This run uses the ASAP7 PDK with modified .lib files. The gates' delay, capacitance and power values were changed, so the results differ from those of the original ASAP7. The other PDK files (.lef, .gds, wire RC) are unchanged.

**config.mk**
```make
export PLATFORM = asap7
export DESIGN_NAME = register_read_unit_flat
export DESIGN_NICKNAME = d
export VERILOG_FILES = /design/src/rtl/regfile_pkg.sv /design/src/rtl/register_read_unit_if.sv /design/src/rtl/register_read_unit_reg_scoreboard.sv /design/src/rtl/register_read_unit.sv /design/src/flat_wrapper.sv
export SDC_FILE = /design/constraint.sdc
export NUM_CORES = 2
export LEC_CHECK = 0
export BUFFER_PORTS_ARGS = -buffer_cell BUFx2_ASAP7_75t_R
export CORE_UTILIZATION = 35
export CORNER = TC
export DETAILED_ROUTE_END_ITERATION = 12
export HOLD_SLACK_MARGIN = 12.0
export PLACE_DENSITY = 0.55
export SLEW_MARGIN = 20
export SYNTH_ARGS = -nofsm -noshare
export SYNTH_HDL_FRONTEND = slang
export SYNTH_SLANG_ARGS = --single-unit
export TC_NLDM_LIB_FILES = /design/modified/asap7sc7p5t_AO_RVT_TT_nldm_211120.lib /design/modified/asap7sc7p5t_INVBUF_RVT_TT_nldm_220122.lib /design/modified/asap7sc7p5t_OA_RVT_TT_nldm_211120.lib /design/modified/asap7sc7p5t_SIMPLE_RVT_TT_nldm_211120.lib /design/modified/asap7sc7p5t_SEQ_RVT_TT_nldm_220123.lib
```
**constraint.sdc**
```tcl
# times in ps, capacitances in fF
create_clock -name clk -period 505 [get_ports clk]
set_input_delay 25.25 -clock clk [delete_from_list [all_inputs] [get_ports clk]]
set_output_delay 25.25 -clock clk [all_outputs]
set_load 0.5 [all_outputs]
```
**src/rtl/regfile_pkg.sv**
```systemverilog
// Shared constants for the operand-read stage: register/operand width,
// architectural register count, index width and the hardwired-zero index.
package regfile_pkg;

  localparam int DATA_WIDTH = 32;
  localparam int NUM_REGS   = 32;
  localparam int ADDR_WIDTH = 5;

  typedef logic [ADDR_WIDTH-1:0] reg_idx_t;
  typedef logic [DATA_WIDTH-1:0] reg_data_t;

  localparam reg_idx_t REG_ZERO = '0;

endpackage

```
**src/rtl/register_read_unit_if.sv**
```systemverilog
// Issue / writeback / execute-facing bundle of the operand-read stage.
// master = pipeline side driving issue and writeback, slave = register_read_unit.
interface register_read_unit_if;
  import regfile_pkg::*;

  logic      issue_valid;
  logic      issue_ready;
  reg_idx_t  issue_rs;
  reg_idx_t  issue_rt;
  reg_idx_t  issue_rd;
  logic      issue_wen;

  logic      wb_valid;
  reg_idx_t  wb_rd;
  reg_data_t wb_data;

  logic      out_valid;
  logic      out_ready;
  reg_data_t rs_data;
  reg_data_t rt_data;
  reg_idx_t  out_rd;
  logic      out_wen;

  modport master (
    output issue_valid, issue_rs, issue_rt, issue_rd, issue_wen,
    output wb_valid, wb_rd, wb_data, out_ready,
    input  issue_ready, out_valid, rs_data, rt_data, out_rd, out_wen
  );

  modport slave (
    input  issue_valid, issue_rs, issue_rt, issue_rd, issue_wen,
    input  wb_valid, wb_rd, wb_data, out_ready,
    output issue_ready, out_valid, rs_data, rt_data, out_rd, out_wen
  );

endinterface

```
**src/rtl/register_read_unit_reg_scoreboard.sv**
```systemverilog
// Pending-write scoreboard: one busy bit per architectural register.
// Set on an accepted writing issue, cleared by writeback; set wins on a tie.
// With REGFILE_BYPASS_EN a same-cycle matching writeback unblocks the index.
module reg_scoreboard
  import regfile_pkg::*;
(
  input  logic     clk,
  input  logic     rst_n,
  input  logic     set_en,
  input  reg_idx_t set_idx,
  input  logic     clr_en,
  input  reg_idx_t clr_idx,
  input  reg_idx_t rs_idx,
  input  reg_idx_t rt_idx,
  input  reg_idx_t rd_idx,
  output logic     rs_blocked,
  output logic     rt_blocked,
  output logic     rd_blocked
);

  logic [NUM_REGS-1:0] busy;

  // busy[0] is never set, so r0 can never be a hazard
  always_ff @(posedge clk or negedge rst_n) begin
    if (!rst_n) begin
      busy <= '0;
    end else begin
      for (int i = 1; i < NUM_REGS; i++) begin
        if (set_en && set_idx == ADDR_WIDTH'(i))
          busy[i] <= 1'b1;
        else if (clr_en && clr_idx == ADDR_WIDTH'(i))
          busy[i] <= 1'b0;
      end
    end
  end

  function automatic logic blocked(input reg_idx_t x);
    logic b;
    b = (x != REG_ZERO) && busy[x];
`ifdef REGFILE_BYPASS_EN
    b = b && !(clr_en && clr_idx == x);
`endif
    return b;
  endfunction

  // hazard flags for the three indices of the offered instruction
  always_comb begin
    rs_blocked = blocked(rs_idx);
    rt_blocked = blocked(rt_idx);
    rd_blocked = blocked(rd_idx);
  end

endmodule

```
**src/rtl/register_read_unit.sv**
```systemverilog
// Operand-read stage: 32x32 register file, RAW/WAW scoreboard stall and a
// one-entry valid/ready output stage toward execute.
// Widths/counts come from regfile_pkg (DATA_WIDTH, NUM_REGS, ADDR_WIDTH).
// Optional macro REGFILE_BYPASS_EN: same-cycle writeback forwarding into the
// read ports and into the hazard check. Without it reads see reg[] only.
module register_read_unit
  import regfile_pkg::*;
(
  input  logic                 clk,
  input  logic                 rst_n,
  register_read_unit_if.slave  bus
);

  logic [NUM_REGS-1:0][DATA_WIDTH-1:0] regs;

  logic      wb_hit;
  logic      stage_free;
  logic      accept;
  logic      issue_ready;
  logic      rs_blk, rt_blk, rd_blk;
  reg_data_t rs_val, rt_val;

  logic      out_valid;
  reg_data_t rs_q, rt_q;
  reg_idx_t  rd_q;
  logic      wen_q;

  assign wb_hit      = bus.wb_valid && (bus.wb_rd != REG_ZERO);
  assign stage_free  = !out_valid || bus.out_ready;
  assign issue_ready = stage_free && !rs_blk && !rt_blk && !(bus.issue_wen && rd_blk);
  assign accept      = bus.issue_valid && issue_ready;

  reg_scoreboard u_sb (
    .clk        (clk),
    .rst_n      (rst_n),
    .set_en     (accept && bus.issue_wen && (bus.issue_rd != REG_ZERO)),
    .set_idx    (bus.issue_rd),
    .clr_en     (wb_hit),
    .clr_idx    (bus.wb_rd),
    .rs_idx     (bus.issue_rs),
    .rt_idx     (bus.issue_rt),
    .rd_idx     (bus.issue_rd),
    .rs_blocked (rs_blk),
    .rt_blocked (rt_blk),
    .rd_blocked (rd_blk)
  );

  // register file write; r0 is never written and stays zero
  always_ff @(posedge clk or negedge rst_n) begin
    if (!rst_n)
      regs <= '0;
    else if (wb_hit)
      regs[bus.wb_rd] <= bus.wb_data;
  end

  // read ports: r0 forced to zero, optional forwarding of the current writeback
  always_comb begin
    rs_val = regs[bus.issue_rs];
    rt_val = regs[bus.issue_rt];
`ifdef REGFILE_BYPASS_EN
    if (bus.wb_valid && bus.wb_rd == bus.issue_rs) rs_val = bus.wb_data;
    if (bus.wb_valid && bus.wb_rd == bus.issue_rt) rt_val = bus.wb_data;
`endif
    if (bus.issue_rs == REG_ZERO) rs_val = '0;
    if (bus.issue_rt == REG_ZERO) rt_val = '0;
  end

  // output stage: load on accept, drop valid on consume, otherwise hold
  always_ff @(posedge clk or negedge rst_n) begin
    if (!rst_n) begin
      out_valid <= 1'b0;
      rs_q      <= '0;
      rt_q      <= '0;
      rd_q      <= '0;
      wen_q     <= 1'b0;
    end else if (accept) begin
      out_valid <= 1'b1;
      rs_q      <= rs_val;
      rt_q      <= rt_val;
      rd_q      <= bus.issue_rd;
      wen_q     <= bus.issue_wen;
    end else if (bus.out_ready) begin
      out_valid <= 1'b0;
    end
  end

  assign bus.issue_ready = issue_ready;
  assign bus.out_valid   = out_valid;
  assign bus.rs_data     = rs_q;
  assign bus.rt_data     = rt_q;
  assign bus.out_rd      = rd_q;
  assign bus.out_wen     = wen_q;

endmodule

```
**src/flat_wrapper.sv**
```systemverilog
// flat-port wrapper written by rule: the top's interface ports become plain ports
module register_read_unit_flat import regfile_pkg::*;
  (clk, rst_n, bus_issue_valid, bus_issue_rs, bus_issue_rt, bus_issue_rd, bus_issue_wen, bus_wb_valid, bus_wb_rd, bus_wb_data, bus_out_ready, bus_issue_ready, bus_out_valid, bus_rs_data, bus_rt_data, bus_out_rd, bus_out_wen);
  register_read_unit_if bus_i ();
  input  logic clk;
  input  logic rst_n;
  input wire logic [$bits(bus_i.issue_valid)-1:0] bus_issue_valid;
  input wire logic [$bits(bus_i.issue_rs)-1:0] bus_issue_rs;
  input wire logic [$bits(bus_i.issue_rt)-1:0] bus_issue_rt;
  input wire logic [$bits(bus_i.issue_rd)-1:0] bus_issue_rd;
  input wire logic [$bits(bus_i.issue_wen)-1:0] bus_issue_wen;
  input wire logic [$bits(bus_i.wb_valid)-1:0] bus_wb_valid;
  input wire logic [$bits(bus_i.wb_rd)-1:0] bus_wb_rd;
  input wire logic [$bits(bus_i.wb_data)-1:0] bus_wb_data;
  input wire logic [$bits(bus_i.out_ready)-1:0] bus_out_ready;
  output wire logic [$bits(bus_i.issue_ready)-1:0] bus_issue_ready;
  output wire logic [$bits(bus_i.out_valid)-1:0] bus_out_valid;
  output wire logic [$bits(bus_i.rs_data)-1:0] bus_rs_data;
  output wire logic [$bits(bus_i.rt_data)-1:0] bus_rt_data;
  output wire logic [$bits(bus_i.out_rd)-1:0] bus_out_rd;
  output wire logic [$bits(bus_i.out_wen)-1:0] bus_out_wen;
  assign bus_i.issue_valid = bus_issue_valid;
  assign bus_i.issue_rs = bus_issue_rs;
  assign bus_i.issue_rt = bus_issue_rt;
  assign bus_i.issue_rd = bus_issue_rd;
  assign bus_i.issue_wen = bus_issue_wen;
  assign bus_i.wb_valid = bus_wb_valid;
  assign bus_i.wb_rd = bus_wb_rd;
  assign bus_i.wb_data = bus_wb_data;
  assign bus_i.out_ready = bus_out_ready;
  assign bus_issue_ready = bus_i.issue_ready;
  assign bus_out_valid = bus_i.out_valid;
  assign bus_rs_data = bus_i.rs_data;
  assign bus_rt_data = bus_i.rt_data;
  assign bus_out_rd = bus_i.out_rd;
  assign bus_out_wen = bus_i.out_wen;
  register_read_unit u_core (.clk(clk), .rst_n(rst_n), .bus(bus_i));
endmodule
```
**asap7_excerpts/config.mk**
```make
# From asap7/config.mk (excerpt)
# A value set with ?= is a default, which the design's own settings replace.
export DONT_USE_CELLS          = *x1p*_ASAP7* *xp*_ASAP7*
export DONT_USE_CELLS          += SDF* ICG*
export IO_PLACER_H             ?= M4
export IO_PLACER_V             ?= M5
export PLACE_DENSITY ?= 0.60
export MIN_ROUTING_LAYER       ?= M2
export MIN_CLK_ROUTING_LAYER   ?= M4
export MAX_ROUTING_LAYER       ?= M7
```
**asap7_excerpts/tech.lef**
```lef
# From asap7/lef/asap7_tech_1x_201209.lef (excerpt)
LAYER M2
  TYPE ROUTING ;
  DIRECTION HORIZONTAL ;
  WIDTH 0.018 ;
  PITCH 0.045 0.036 ;
END M2
LAYER M3
  TYPE ROUTING ;
  DIRECTION VERTICAL ;
  PITCH 0.036 ;
  WIDTH 0.018 ;
END M3
LAYER M4
  TYPE ROUTING ;
  DIRECTION HORIZONTAL ;
  PITCH 0.048 ;
  WIDTH 0.024 ;
END M4
LAYER M5
  TYPE ROUTING ;
  DIRECTION VERTICAL ;
  PITCH 0.048 ;
  WIDTH 0.024 ;
END M5
LAYER M6
  TYPE ROUTING ;
  DIRECTION HORIZONTAL ;
  PITCH 0.064 ;
  WIDTH 0.032 ;
END M6
LAYER M7
  TYPE ROUTING ;
  DIRECTION VERTICAL ;
  PITCH 0.064 ;
  WIDTH 0.032 ;
  TYPE ROUTING ;
  DIRECTION VERTICAL ;
END M7
# From asap7/lef/asap7sc7p5t_28_R_1x_220121a.lef (excerpt)
SITE asap7sc7p5t
  CLASS CORE ;
  SIZE 0.054 BY 0.270 ;
END asap7sc7p5t
```
**asap7_excerpts/setRC.tcl**
```tcl
# From asap7/setRC.tcl (excerpt)
# Resistance in kohm and capacitance in fF, per um of wire. Final timing uses extracted values instead.
set_layer_rc -layer M2 -resistance 4.62311E-02 -capacitance 1.84542E-01
set_layer_rc -layer M3 -resistance 3.63251E-02 -capacitance 1.53955E-01
set_layer_rc -layer M4 -resistance 2.03083E-02 -capacitance 1.89434E-01
set_layer_rc -layer M5 -resistance 1.93005E-02 -capacitance 1.71593E-01
set_layer_rc -layer M6 -resistance 1.18619E-02 -capacitance 1.76146E-01
set_layer_rc -layer M7 -resistance 1.25311E-02 -capacitance 1.47030E-01
set_wire_rc -signal -resistance 3.23151E-02 -capacitance 1.73323E-01
set_wire_rc -clock -resistance 5.13971E-02 -capacitance 1.44549E-01
```
**asap7_excerpts/modified/cells.lib**
```liberty
/* modified .lib: these are not the original PDK's values */
/* Excerpt of the modified library that the flow read. It holds, for a selection of cell families,
   the type with the most instances after synthesis. Some cells of the worst setup path after
   synthesis are included. Some of that path's arcs have their delay table, with only the index
   points near the path's slews and loads. Of an arc's conditions, only those that set its delay on
   the path are kept. The other tables are samples, cut to their first index points. All files have
   the units and conditions of the first. Everything else is left out. */
/* /design/modified/asap7sc7p5t_AO_RVT_TT_nldm_211120.lib (modified) */
library (asap7sc7p5t_AO_RVT_TT_nldm_211120) {
  delay_model : table_lookup;
  capacitive_load_unit (1,ff);
  leakage_power_unit : "1pW";
  time_unit : "1ps";
  voltage_unit : "1V";
  nom_voltage : 0.7;
  lu_table_template (delay_template_7x7_x1) {
    variable_1 : input_net_transition;
    variable_2 : total_output_net_capacitance;
  }
  power_lut_template (power_template_7x7_x1) {
    variable_1 : input_transition_time;
    variable_2 : total_output_net_capacitance;
  }
  cell (AO21x1_ASAP7_75t_R) {
    area : 0.08748;
    leakage_power () {
      value : 94.6397;
    }
    pin (Y) {
      direction : output;
      function : "(A1 * A2) + (B)";
      internal_power () {
        related_pin : "B";
        when : "(!A1 * !A2)";
        rise_power (power_template_7x7_x1) {
          index_1 ("5, 10");
          index_2 ("0.72, 1.44, 2.88");
          values ( \
            "0.0667075, 0.0693832, 0.0715737", \
            "0.0639619, 0.0664864, 0.0687575" \
          );
        }
      }
    }
    pin (A1) {
      direction : input;
      capacitance : 0.528224;
    }
    pin (A2) {
      direction : input;
      capacitance : 0.541519;
    }
    pin (B) {
      direction : input;
      capacitance : 0.5422;
    }
  }
  cell (AO33x2_ASAP7_75t_R) {
    area : 0.1458;
    pin (Y) {
      direction : output;
      function : "(A1 * A2 * A3) + (B1 * B2 * B3)";
      timing () {
        related_pin : "B3";
        timing_sense : positive_unate;
        timing_type : combinational;
        when : "(A1 * A2 * !A3 * B1 * B2)";
        cell_fall (delay_template_7x7_x1) {
          index_1 ("10, 20");
          index_2 ("1.44, 2.88");
          values ( \
            "32.1761, 35.3996", \
            "34.4611, 37.6921" \
          );
        }
      }
    }
    pin (A1) {
      direction : input;
      capacitance : 0.468053;
    }
    pin (A2) {
      direction : input;
      capacitance : 0.407518;
    }
    pin (A3) {
      direction : input;
      capacitance : 0.439057;
    }
    pin (B1) {
      direction : input;
      capacitance : 0.499174;
    }
    pin (B2) {
      direction : input;
      capacitance : 0.444494;
    }
    pin (B3) {
      direction : input;
      capacitance : 0.464582;
    }
  }
}
/* /design/modified/asap7sc7p5t_INVBUF_RVT_TT_nldm_220122.lib (modified) */
library (asap7sc7p5t_INVBUF_RVT_TT_nldm_211120) {
  lu_table_template (delay_template_7x7_x1) {
    variable_1 : input_net_transition;
    variable_2 : total_output_net_capacitance;
  }
  cell (BUFx2_ASAP7_75t_R) {
    area : 0.0729;
    leakage_power () {
      value : 109.141;
    }
    pin (Y) {
      direction : output;
      function : "A";
    }
    pin (A) {
      direction : input;
      capacitance : 0.491537;
    }
  }
  cell (BUFx6f_ASAP7_75t_R) {
    area : 0.1458;
    pin (Y) {
      direction : output;
      function : "A";
      timing () {
        related_pin : "A";
        timing_sense : positive_unate;
        timing_type : combinational;
        cell_fall (delay_template_7x7_x1) {
          index_1 ("5, 10, 20");
          index_2 ("5.76, 11.52");
          values ( \
            "19.0095, 22.9573", \
            "20.933, 24.8888", \
            "24.6528, 28.609" \
          );
        }
      }
    }
    pin (A) {
      direction : input;
      capacitance : 1.10664;
    }
  }
  cell (INVx1_ASAP7_75t_R) {
    area : 0.04374;
    leakage_power () {
      value : 36.8343;
    }
    pin (Y) {
      direction : output;
      function : "!A";
      timing () {
        related_pin : "A";
        timing_sense : negative_unate;
        timing_type : combinational;
        cell_rise (delay_template_7x7_x1) {
          index_1 ("5, 10");
          index_2 ("0.72, 1.44, 2.88");
          values ( \
            "6.63086, 9.4476, 14.9525", \
            "8.35139, 11.1513, 16.6204" \
          );
        }
      }
    }
    pin (A) {
      direction : input;
      capacitance : 0.533138;
    }
  }
}
/* /design/modified/asap7sc7p5t_OA_RVT_TT_nldm_211120.lib (modified) */
library (asap7sc7p5t_OA_RVT_TT_nldm_211120) {
  lu_table_template (delay_template_7x7_x1) {
    variable_1 : input_net_transition;
    variable_2 : total_output_net_capacitance;
  }
  power_lut_template (power_template_7x7_x1) {
    variable_1 : input_transition_time;
    variable_2 : total_output_net_capacitance;
  }
  cell (OA211x2_ASAP7_75t_R) {
    area : 0.11664;
    leakage_power () {
      value : 118.834;
    }
    pin (Y) {
      direction : output;
      function : "(A1 * B * C) + (A2 * B * C)";
      timing () {
        related_pin : "C";
        timing_sense : positive_unate;
        timing_type : combinational;
        when : "(A1 * A2 * B)";
        cell_fall (delay_template_7x7_x1) {
          index_1 ("5, 10, 20");
          index_2 ("1.44, 2.88");
          values ( \
            "35.5256, 39.4183", \
            "37.102, 41.0173", \
            "40.4198, 44.331" \
          );
        }
      }
      internal_power () {
        related_pin : "C";
        when : "(!A1 * A2 * B)";
        rise_power (power_template_7x7_x1) {
          index_1 ("5, 10, 20");
          index_2 ("1.44, 2.88, 5.76");
          values ( \
            "0.217117, 0.224248, 0.23336", \
            "0.214843, 0.222135, 0.231873", \
            "0.213223, 0.219956, 0.229108" \
          );
        }
      }
    }
    pin (A1) {
      direction : input;
      capacitance : 0.375831;
    }
    pin (A2) {
      direction : input;
      capacitance : 0.398019;
    }
    pin (B) {
      direction : input;
      capacitance : 0.303235;
    }
    pin (C) {
      direction : input;
      capacitance : 0.31143;
    }
  }
}
/* /design/modified/asap7sc7p5t_SIMPLE_RVT_TT_nldm_211120.lib (modified) */
library (asap7sc7p5t_SIMPLE_RVT_TT_nldm_211120) {
  lu_table_template (delay_template_7x7_x1) {
    variable_1 : input_net_transition;
    variable_2 : total_output_net_capacitance;
  }
  cell (AND3x1_ASAP7_75t_R) {
    area : 0.08748;
    leakage_power () {
      value : 81.6156;
    }
    pin (Y) {
      direction : output;
      function : "(A * B * C)";
      timing () {
        related_pin : "A";
        timing_sense : positive_unate;
        timing_type : combinational;
        cell_rise (delay_template_7x7_x1) {
          index_1 ("5, 10");
          index_2 ("0.72, 1.44, 2.88");
          values ( \
            "16.2084, 19.0073, 23.7941", \
            "17.1673, 20.0012, 24.733" \
          );
        }
      }
    }
    pin (A) {
      direction : input;
      capacitance : 0.448214;
    }
    pin (B) {
      direction : input;
      capacitance : 0.420291;
    }
    pin (C) {
      direction : input;
      capacitance : 0.41974;
    }
  }
  cell (NAND2x1_ASAP7_75t_R) {
    area : 0.08748;
    leakage_power () {
      value : 60.2154;
    }
    pin (Y) {
      direction : output;
      function : "(!A) + (!B)";
      timing () {
        related_pin : "A";
        timing_sense : negative_unate;
        timing_type : combinational;
        cell_fall (delay_template_7x7_x1) {
          index_1 ("40, 80");
          index_2 ("0.72, 1.44");
          values ( \
            "12.958, 15.9829", \
            "15.9595, 20.1026" \
          );
        }
      }
    }
    pin (A) {
      direction : input;
      capacitance : 1.02979;
    }
    pin (B) {
      direction : input;
      capacitance : 1.02994;
    }
  }
  cell (NOR2x1_ASAP7_75t_R) {
    area : 0.08748;
    leakage_power () {
      value : 49.2377;
    }
    pin (Y) {
      direction : output;
      function : "(!A * !B)";
      timing () {
        related_pin : "A";
        timing_sense : negative_unate;
        timing_type : combinational;
        cell_rise (delay_template_7x7_x1) {
          index_1 ("5, 10");
          index_2 ("0.72, 1.44, 2.88");
          values ( \
            "8.16661, 10.6354, 15.4988", \
            "9.48967, 11.9779, 16.8667" \
          );
        }
      }
    }
    pin (A) {
      direction : input;
      capacitance : 0.921251;
    }
    pin (B) {
      direction : input;
      capacitance : 0.935806;
    }
  }
  cell (OR3x1_ASAP7_75t_R) {
    area : 0.08748;
    leakage_power () {
      value : 124.471;
    }
    pin (Y) {
      direction : output;
      function : "(A) + (B) + (C)";
    }
    pin (A) {
      direction : input;
      capacitance : 0.550103;
    }
    pin (B) {
      direction : input;
      capacitance : 0.514348;
    }
    pin (C) {
      direction : input;
      capacitance : 0.514614;
    }
  }
  cell (OR5x1_ASAP7_75t_R) {
    area : 0.11664;
    pin (Y) {
      direction : output;
      function : "(A) + (B) + (C) + (D) + (E)";
      timing () {
        related_pin : "C";
        timing_sense : positive_unate;
        timing_type : combinational;
        cell_fall (delay_template_7x7_x1) {
          index_1 ("5, 10");
          index_2 ("1.44, 2.88");
          values ( \
            "47.0993, 54.276", \
            "48.1679, 55.3654" \
          );
        }
      }
    }
    pin (A) {
      direction : input;
      capacitance : 0.480495;
    }
    pin (B) {
      direction : input;
      capacitance : 0.43679;
    }
    pin (C) {
      direction : input;
      capacitance : 0.435246;
    }
    pin (D) {
      direction : input;
      capacitance : 0.435831;
    }
    pin (E) {
      direction : input;
      capacitance : 0.470528;
    }
  }
  cell (TIEHIx1_ASAP7_75t_R) {
    area : 0.04374;
    leakage_power () {
      value : 0.929443;
    }
    pin (H) {
      direction : output;
      function : "1";
    }
  }
}
/* /design/modified/asap7sc7p5t_SEQ_RVT_TT_nldm_220123.lib (modified) */
library (asap7sc7p5t_SEQ_RVT_TT_nldm_220123) {
  lu_table_template (delay_template_7x7) {
    variable_1 : input_net_transition;
    variable_2 : total_output_net_capacitance;
  }
  power_lut_template (passive_power_template_7x1) {
    variable_1 : input_transition_time;
  }
  cell (DFFASRHQNx1_ASAP7_75t_R) {
    area : 0.37908;
    leakage_power () {
      value : 201.988;
    }
    pin (QN) {
      direction : output;
      function : "IQN";
      timing () {
        related_pin : "CLK";
        timing_sense : non_unate;
        timing_type : rising_edge;
        cell_rise (delay_template_7x7) {
          index_1 ("5, 10");
          index_2 ("2.88, 5.76");
          values ( \
            "64.3516, 78.3176", \
            "66.0631, 80.03" \
          );
        }
      }
    }
    pin (CLK) {
      direction : input;
      capacitance : 0.421238;
      internal_power () {
        when : "(!D * !RESETN * !SETN * !QN)";
        rise_power (passive_power_template_7x1) {
          index_1 ("5, 10, 20");
          values ( \
            "0.18157, 0.179593, 0.176275" \
          );
        }
      }
    }
    pin (D) {
      direction : input;
      capacitance : 0.511128;
    }
    pin (RESETN) {
      direction : input;
      capacitance : 0.673209;
    }
    pin (SETN) {
      direction : input;
      capacitance : 0.9823;
    }
    ff (IQN,IQNN) {
      clear : "!SETN";
      clocked_on : "CLK";
      next_state : "!D";
      preset : "!RESETN";
    }
  }
}
```
Results with the modified .lib:
## Word level (Yosys, flattened, before mapping)

Cells that the tools add are included.

- Bits in registers: 1126
- Output and inout bits: 72

- Order comparisons: 5
- Equality and inequality tests: 62
- Muxes and demuxes: 79
- Reduce and logical (&&, ||, !) cells: 117

Operator list:

| kind | number |
|---|---|
| $bwmux 1024 | 1 |
| $bmux 32 s5 | 2 |
| $demux 32 s5 | 1 |
| $eq 5x5->1 const B | 32 |
| $mux 32 | 5 |
| $eq 5x4->1 const B | 16 |
| $logic_and 1x1->1 | 74 |
| $mux 1 | 67 |
| $reduce_bool 2->1 | 32 |
| $eq 5x3->1 const B | 8 |
| $lt 5x6->1 const B | 4 |
| $eq 5x2->1 const B | 4 |
| $reduce_bool 5->1 | 4 |
| $bmux 1 s5 | 3 |
| $eq 5x1->1 const B | 2 |
| $logic_not 5->1 | 2 |
| $ge 5x1->1 const B | 1 |
| $logic_not 1->1 | 4 |
| $logic_or 1x1->1 | 1 |

## Longest topological paths before layout

- Word-level depth: 12
- Gate-level depth with buffers: 13
- Mapped depth without buffers: 8

## Hierarchy

From an unflattened synthesis, not the netlist that was laid out.

- Cell total of the unflattened synthesis: 7623
- Area, all modules: 993.744 um^2

By module, submodules not included:

| module | instances | cells an instance | area each (um^2) | seq. area each (um^2) |
|---|---|---|---|---|
| register_read_unit | 1 | 7303 | 955.573 | 402.962 |
| reg_scoreboard | 1 | 320 | 38.170 | 11.751 |

## Least setup slack after synthesis

Ideal clock, no wire load.

- Path kind: flip-flop to flip-flop
- Start: register u_core.u_sb.busy[13]
- End: register u_core.u_sb.busy[17]
- Setup time: 28.3 ps
- Data arrival time: 340.9 ps
- Required time: 476.7 ps
- Slack: 135.8 ps
- Stages on the path, launching flop included: 11
- Period minus slack after synthesis: 369.2 ps
- Cell sequence: DFFASRHQNx1 > NAND2x1 > OA211x2 > OR3x1 > AO33x2 > OR5x1 > AO211x2 > BUFx6f > OR4x1 > BUFx6f > OAI22x1

- Longest elaborated chain between the ends: 12
- Elaborated cells on any way between the ends: 22
- Those cells by class: 7 x mux; 15 x reduce/logical

Ends and longest elaborated chain:

| item | line | RTL |
|---|---|---|
| start, declared | register_read_unit_reg_scoreboard.sv:21 | `logic [NUM_REGS-1:0] busy;` |
| start signal, assigned | register_read_unit_reg_scoreboard.sv:26 | `busy <= '0;` |
| start signal, assigned by index | register_read_unit_reg_scoreboard.sv:30 | `busy[i] <= 1'b1;` |
| start signal, assigned by index | register_read_unit_reg_scoreboard.sv:32 | `busy[i] <= 1'b0;` |
| $bmux 1 s5 | register_read_unit_reg_scoreboard.sv:39 | `b = (x != REG_ZERO) && busy[x];` |
| $mux 1 (implied by the code) | register_read_unit_reg_scoreboard.sv:39 |  |
| $logic_and 1x1->1 | register_read_unit_reg_scoreboard.sv:39 |  |
| $logic_not 1->1 | register_read_unit.sv:30 | `assign issue_ready = stage_free && !rs_blk && !rt_blk && !(bus.issue_wen && rd_blk);` |
| $logic_and 1x1->1 (2 in series) | register_read_unit.sv:30 |  |
| $logic_and 1x1->1 * | register_read_unit.sv:30 |  |
| $logic_and 1x1->1 * | register_read_unit.sv:31 | `assign accept = bus.issue_valid && issue_ready;` |
| $logic_and 1x1->1 * (2 in series) | register_read_unit.sv:36 | `.set_en (accept && bus.issue_wen && (bus.issue_rd != REG_ZERO)),` |
| $logic_and 1x1->1 * | register_read_unit_reg_scoreboard.sv:29 | `if (set_en && set_idx == ADDR_WIDTH'(i))` |
| $mux 1 / $reduce_bool 2->1 (equally long branches) | -- |  |

Every way passes the cells marked *; elsewhere a longest branch is shown, timed or not. The select of a mux whose other input is x is not followed.
A chain may end at the register's enable or synchronous reset.

## Worst setup path after layout

- Start: register u_core.u_sb.busy[13]
- End: register u_core.u_sb.busy[16]

The elaborated chain is that of the path after synthesis.

## Cells and area after synthesis, for the excerpt's cell types

Cells by type:

| library cell | number | total area (um^2) |
|---|---|---|
| AO21x1 | 1383 | 120.985 |
| DFFASRHQNx1 | 1094 | 414.714 |
| NOR2x1 | 1087 | 95.091 |
| NAND2x1 | 959 | 83.893 |
| OA211x2 | 900 | 104.976 |
| BUFx2 | 749 | 54.602 |
| INVx1 | 696 | 30.443 |
| OR3x1 | 373 | 32.630 |
| AND3x1 | 127 | 11.110 |
| BUFx6f | 10 | 1.458 |
| OR5x1 | 3 | 0.350 |
| AO33x2 | 1 | 0.146 |
| TIEHIx1 | 1 | 0.044 |
| other types (17) | 420 | 46.204 |
| all cells | 7803 | 996.645 |

## Slew, load and delay along the worst setup path after synthesis

Ideal clock, no wire load.

- Path kind: flip-flop to flip-flop
- Clock arrival at the launching flip-flop: 0.0 ps

Arcs:

| library cell | timing arc | transitions | input transition (ps) | output load (fF) | cell delay (ps) |
|---|---|---|---|---|---|
| DFFASRHQNx1 | CLK->QN | rise->rise | 0.0 | 3.90 | 67.6 |
| NAND2x1 | A->Y | rise->fall | 47.3 | 0.30 | 11.6 |
| OA211x2 | C->Y | fall->fall | 10.0 | 0.51 | 34.6 |
| OR3x1 | C->Y | fall->fall | 11.9 | 0.46 | 27.9 |
| AO33x2 | B3->Y | fall->fall | 10.3 | 0.44 | 30.0 |
| OR5x1 | C->Y | fall->fall | 9.2 | 1.85 | 50.1 |
| AO211x2 | B->Y | fall->fall | 24.3 | 1.54 | 21.7 |
| BUFx6f | A->Y | fall->fall | 8.5 | 5.99 | 20.5 |
| OR4x1 | D->Y | fall->fall | 12.1 | 1.11 | 39.8 |
| BUFx6f | A->Y | fall->fall | 16.6 | 6.42 | 23.9 |
| OAI22x1 | B2->Y | fall->rise | 12.7 | 0.51 | 13.1 |

- Data arrival time: 340.9 ps
- Required time: 476.7 ps
- Slack: 135.8 ps

Results with the modified .lib:
==> summary.txt <==
Synth
  – Synth Area per Inst: 0.128 sq um
  – Cell variety after synth: 30
  – Synthesized instance count: 7,803
  – Area contributors post-synth: DFFASRHQNx1 42%, AO21x1 12%, OA211x2 11%
  – Synth top cells by count: 1,383 x AO21x1, 1,094 x DFFASRHQNx1, 1,087 x NOR2x1, 959 x NAND2x1, 900 x OA211x2
  – Count leader, synth: AO21x1
  – Seq/Total Area, Yosys: 41.6%
  – Synthesized area: 997 sq um
  – Async set-reset flop share out of synthesis: 100%
  – Ys flop type: DFFASRHQNx1
  – Ys Warns: 1
  – Synth top area share: 41.6%
  – Flops & latches, synth: 1,094
  – Area leader, netlist: DFFASRHQNx1

Clock network
  – CTS tree: done
  – Clk slew on worst S/H paths: 17 ps
  – Num CTS Buffers: 70
  – Htree depth: 3
  – Post-CTS Hold Fix Bufs: 200
  – Maximum buffer depth of the clock tree: 3
  – Skew-Pair Late Insertion Delay: 105 ps
  – Postcts setup bufs: 0
  – Clock sinks: 1,094
  – Root buf cell: BUFx16f

Critical path
  – Crit path max-delay cell type: DFFASRHQNx1
  – Critical Path AT: 532 ps
  – End of the worst register-to-register path: u_core.u_sb.busy[16]
  – Worst path buffer plus inverter count: 3
  – Crit path largest cell delay: 76 ps
  – Worst-path fanout max: 17
  – CP Capture Type: register
  – Worst R2R Start: u_core.u_sb.busy[13]
  – R2r setup slk: 55 ps
  – Crit path launch type: register
  – Worst setup path startpoint: u_core.u_sb.busy[13]
  – Crit path kind: register to register
  – Crit path max-delay family: simple AND/OR/NAND/NOR gates
  – WP data required: 587 ps
  – Reg2Reg Depth: 11
  – Critical Path Sink: u_core.u_sb.busy[16]
  – Worst-path cell chain: NAND2x1 > OA211x2 > OR3x1 > AO33x2 > OR5x1 > AO211x2 > BUFx3 > OR5x1 > BUFx2 > OAI21x1 > BUFx2
  – Cell count along the critical path: 11

Die
  – Chip Width: 55.4 um
  – Die ar.: 3060 sq um
  – Die Height: 55.4 um
  – Starting density of the core: 35.2%
  – # rows: 197
  – I/O pin total: 130
  – Core region area: 2830 sq um

Final layout
  – Layout Utilization: 38.6%
  – Area of the multi-input gates: 494 sq um
  – Fraction of layout cells with a size suffix above 1: 21.1%
  – NumNets Final: 8,798
  – Reg area: 415 sq um
  – Post-layout instance area: 1090 sq um
  – Area delta synth->final: 9.79%
  – Filler cell count: 13,892
  – Ant diodes: 0

Pwr
  – Leakage: 529 nW
  – VDD IR-drop max: 0.00461 V
  – Pwr dens: 7430 nW/um^2

Drt
  – ANT nets after route: 0
  – Final wirelength: 33.0 mm
  – Final routed DRC violation total: 0
  – First-pass DRT Iterations: 4
  – M4 wire len: 4.56 mm
  – M2 WL: 12.6 mm
  – Routed M3 length: 15.4 mm
  – WL per Instance: 3.51 um
  – Starting DRC count in detailed routing: 2,364
  – Via/cell ratio: 8.61
  – Vias: 80,837

STA
  – Max Clk Rate: 2.22 GHz
  – Min Clock Period, post-route: 450 ps
  – Setup violators final: 0
  – Skew final: 10.9 ps
  – Worst slew pin tran: 256 ps
  – Setup ws final: 54.6 ps
  – RSZ-0062 raised after global routing: no
  – Max Slew Vio Count: 0
  – Rel. slew slack: 20.0%
  – Fin crit share: 89.2%
  – Post-Route Setup TNS: 0 ps
  – Hold Vio Cnt, Final: 0

Outcome
  – Status: finished, final reports clean

Worst hold path
  – Hold Crit Class: primary input to register

GRT
  – Pin count of the biggest net entering global routing: 106
  – First-pass GRT wire length: 45.8 mm
  – Global route overflow: 0
  – Number of global-route vias before repair: 65,815
  – GRT Total Usage: 12.4%

Placed design
  – Post-detail-place hpwl: 19.0 mm
  – GPL Wtd Cong: 0.578
  – Place WS: 26.4 ps
  – Placed cell areas: 1040 sq um
  – PortBufs: 129

Job
  – Maxcap violations: 0
## worst register-to-register path, stage by stage (launching register included)
cell,delay (ps)
DFFASRHQNx1,76
NAND2x1,13
OA211x2,37
OR3x1,30
AO33x2,32
OR5x1,52
AO211x2,43
BUFx3,47
OR5x1,47
BUFx2,23
OAI21x1,7
BUFx2,22
## flip-flops by register name, summed over array words and instances, names as in the netlist
register	flops
u_core.u_sb.busy	31
u_core.bus.rt_data	32
u_core.regs	992
u_core.bus.out_wen	1
u_core.bus.rs_data	32
u_core.bus.out_valid	1
u_core.bus.out_rd	5
## through the flow
stage                     hold WS (ps)  instances  power (mW)
after floorplan                   4.30       8896        4.99
after global placement            36.8       9053        5.48
after detailed placement          37.2       9053        5.51
after CTS                         12.1       9382        8.12
after global routing              25.7       9390        8.41
final                             30.4       9390        8.14
## layer usage
layer | GRT usage (%) | share of wire, % | up-vias
M7 | 0 | 0 | -
M6 | 0 | 0.015 | 0
M5 | 1.17 | 1.3 | 4
M4 | 3.62 | 14 | 303
M3 | 24.2 | 47 | 6462
M2 | 31.5 | 38 | 47087
M1 | - | - | 26981
## where the power goes
group	switching (mW)	internal [mW]	leakage [nW]
sequential	0.683	2.22	142
clock	0.949	1.62	48.9
combinational	1.18	1.48	339
total	2.81	5.32	529
## how the worst min path moves through the flow
stage               slack, ps                    to       startpoint  cells after the start
floorplan                   4  u_core.bus.out_rd[0]            rst_n                      0
global placement           37      u_core.regs[956]            rst_n                      1
CTS                        12      u_core.regs[703]     bus_wb_valid                      5
global route               26      u_core.regs[565]  bus_wb_data[21]                      4
detailed placement         37      u_core.regs[956]            rst_n                      1
finish                     30      u_core.regs[565]  bus_wb_data[21]                      4
## area by class of cell
class / instances / share of cell area [%]
sequential: 1094 / 37.9
clock inverter: 16 / 0.219
tie: 1094 / 4.37
clock buffer: 113 / 3.40
inverter: 696 / 2.81
tap: 593 / 1.58
timing repair buffer: 546 / 4.58
multi-input combinational: 5238 / 45.1
## cells in the final DEF, fill, tap and decap left out, types with 130 or more instances in the layout
cell	n
BUFx2	333
OA211x2	900
NAND2x1	959
DFFASRHQNx1	1094
AO21x1	1383
INVx1	687
NOR2x1	1087
BUFx3	130
OR3x1	373
OA21x2	196
TIEHIx1	1094
## kinds of logic after synthesis
logic type / Yosys count / synth area share [%]
and+or+nand+nor: 2641 / 23.2
AOI/OAI and AO/OA: 2597 / 26.3
buffers and inverters: 1470 / 8.82
DFF: 1094 / 41.6
other: 1 / 0.00439
(Power assumes the default switching activity.)
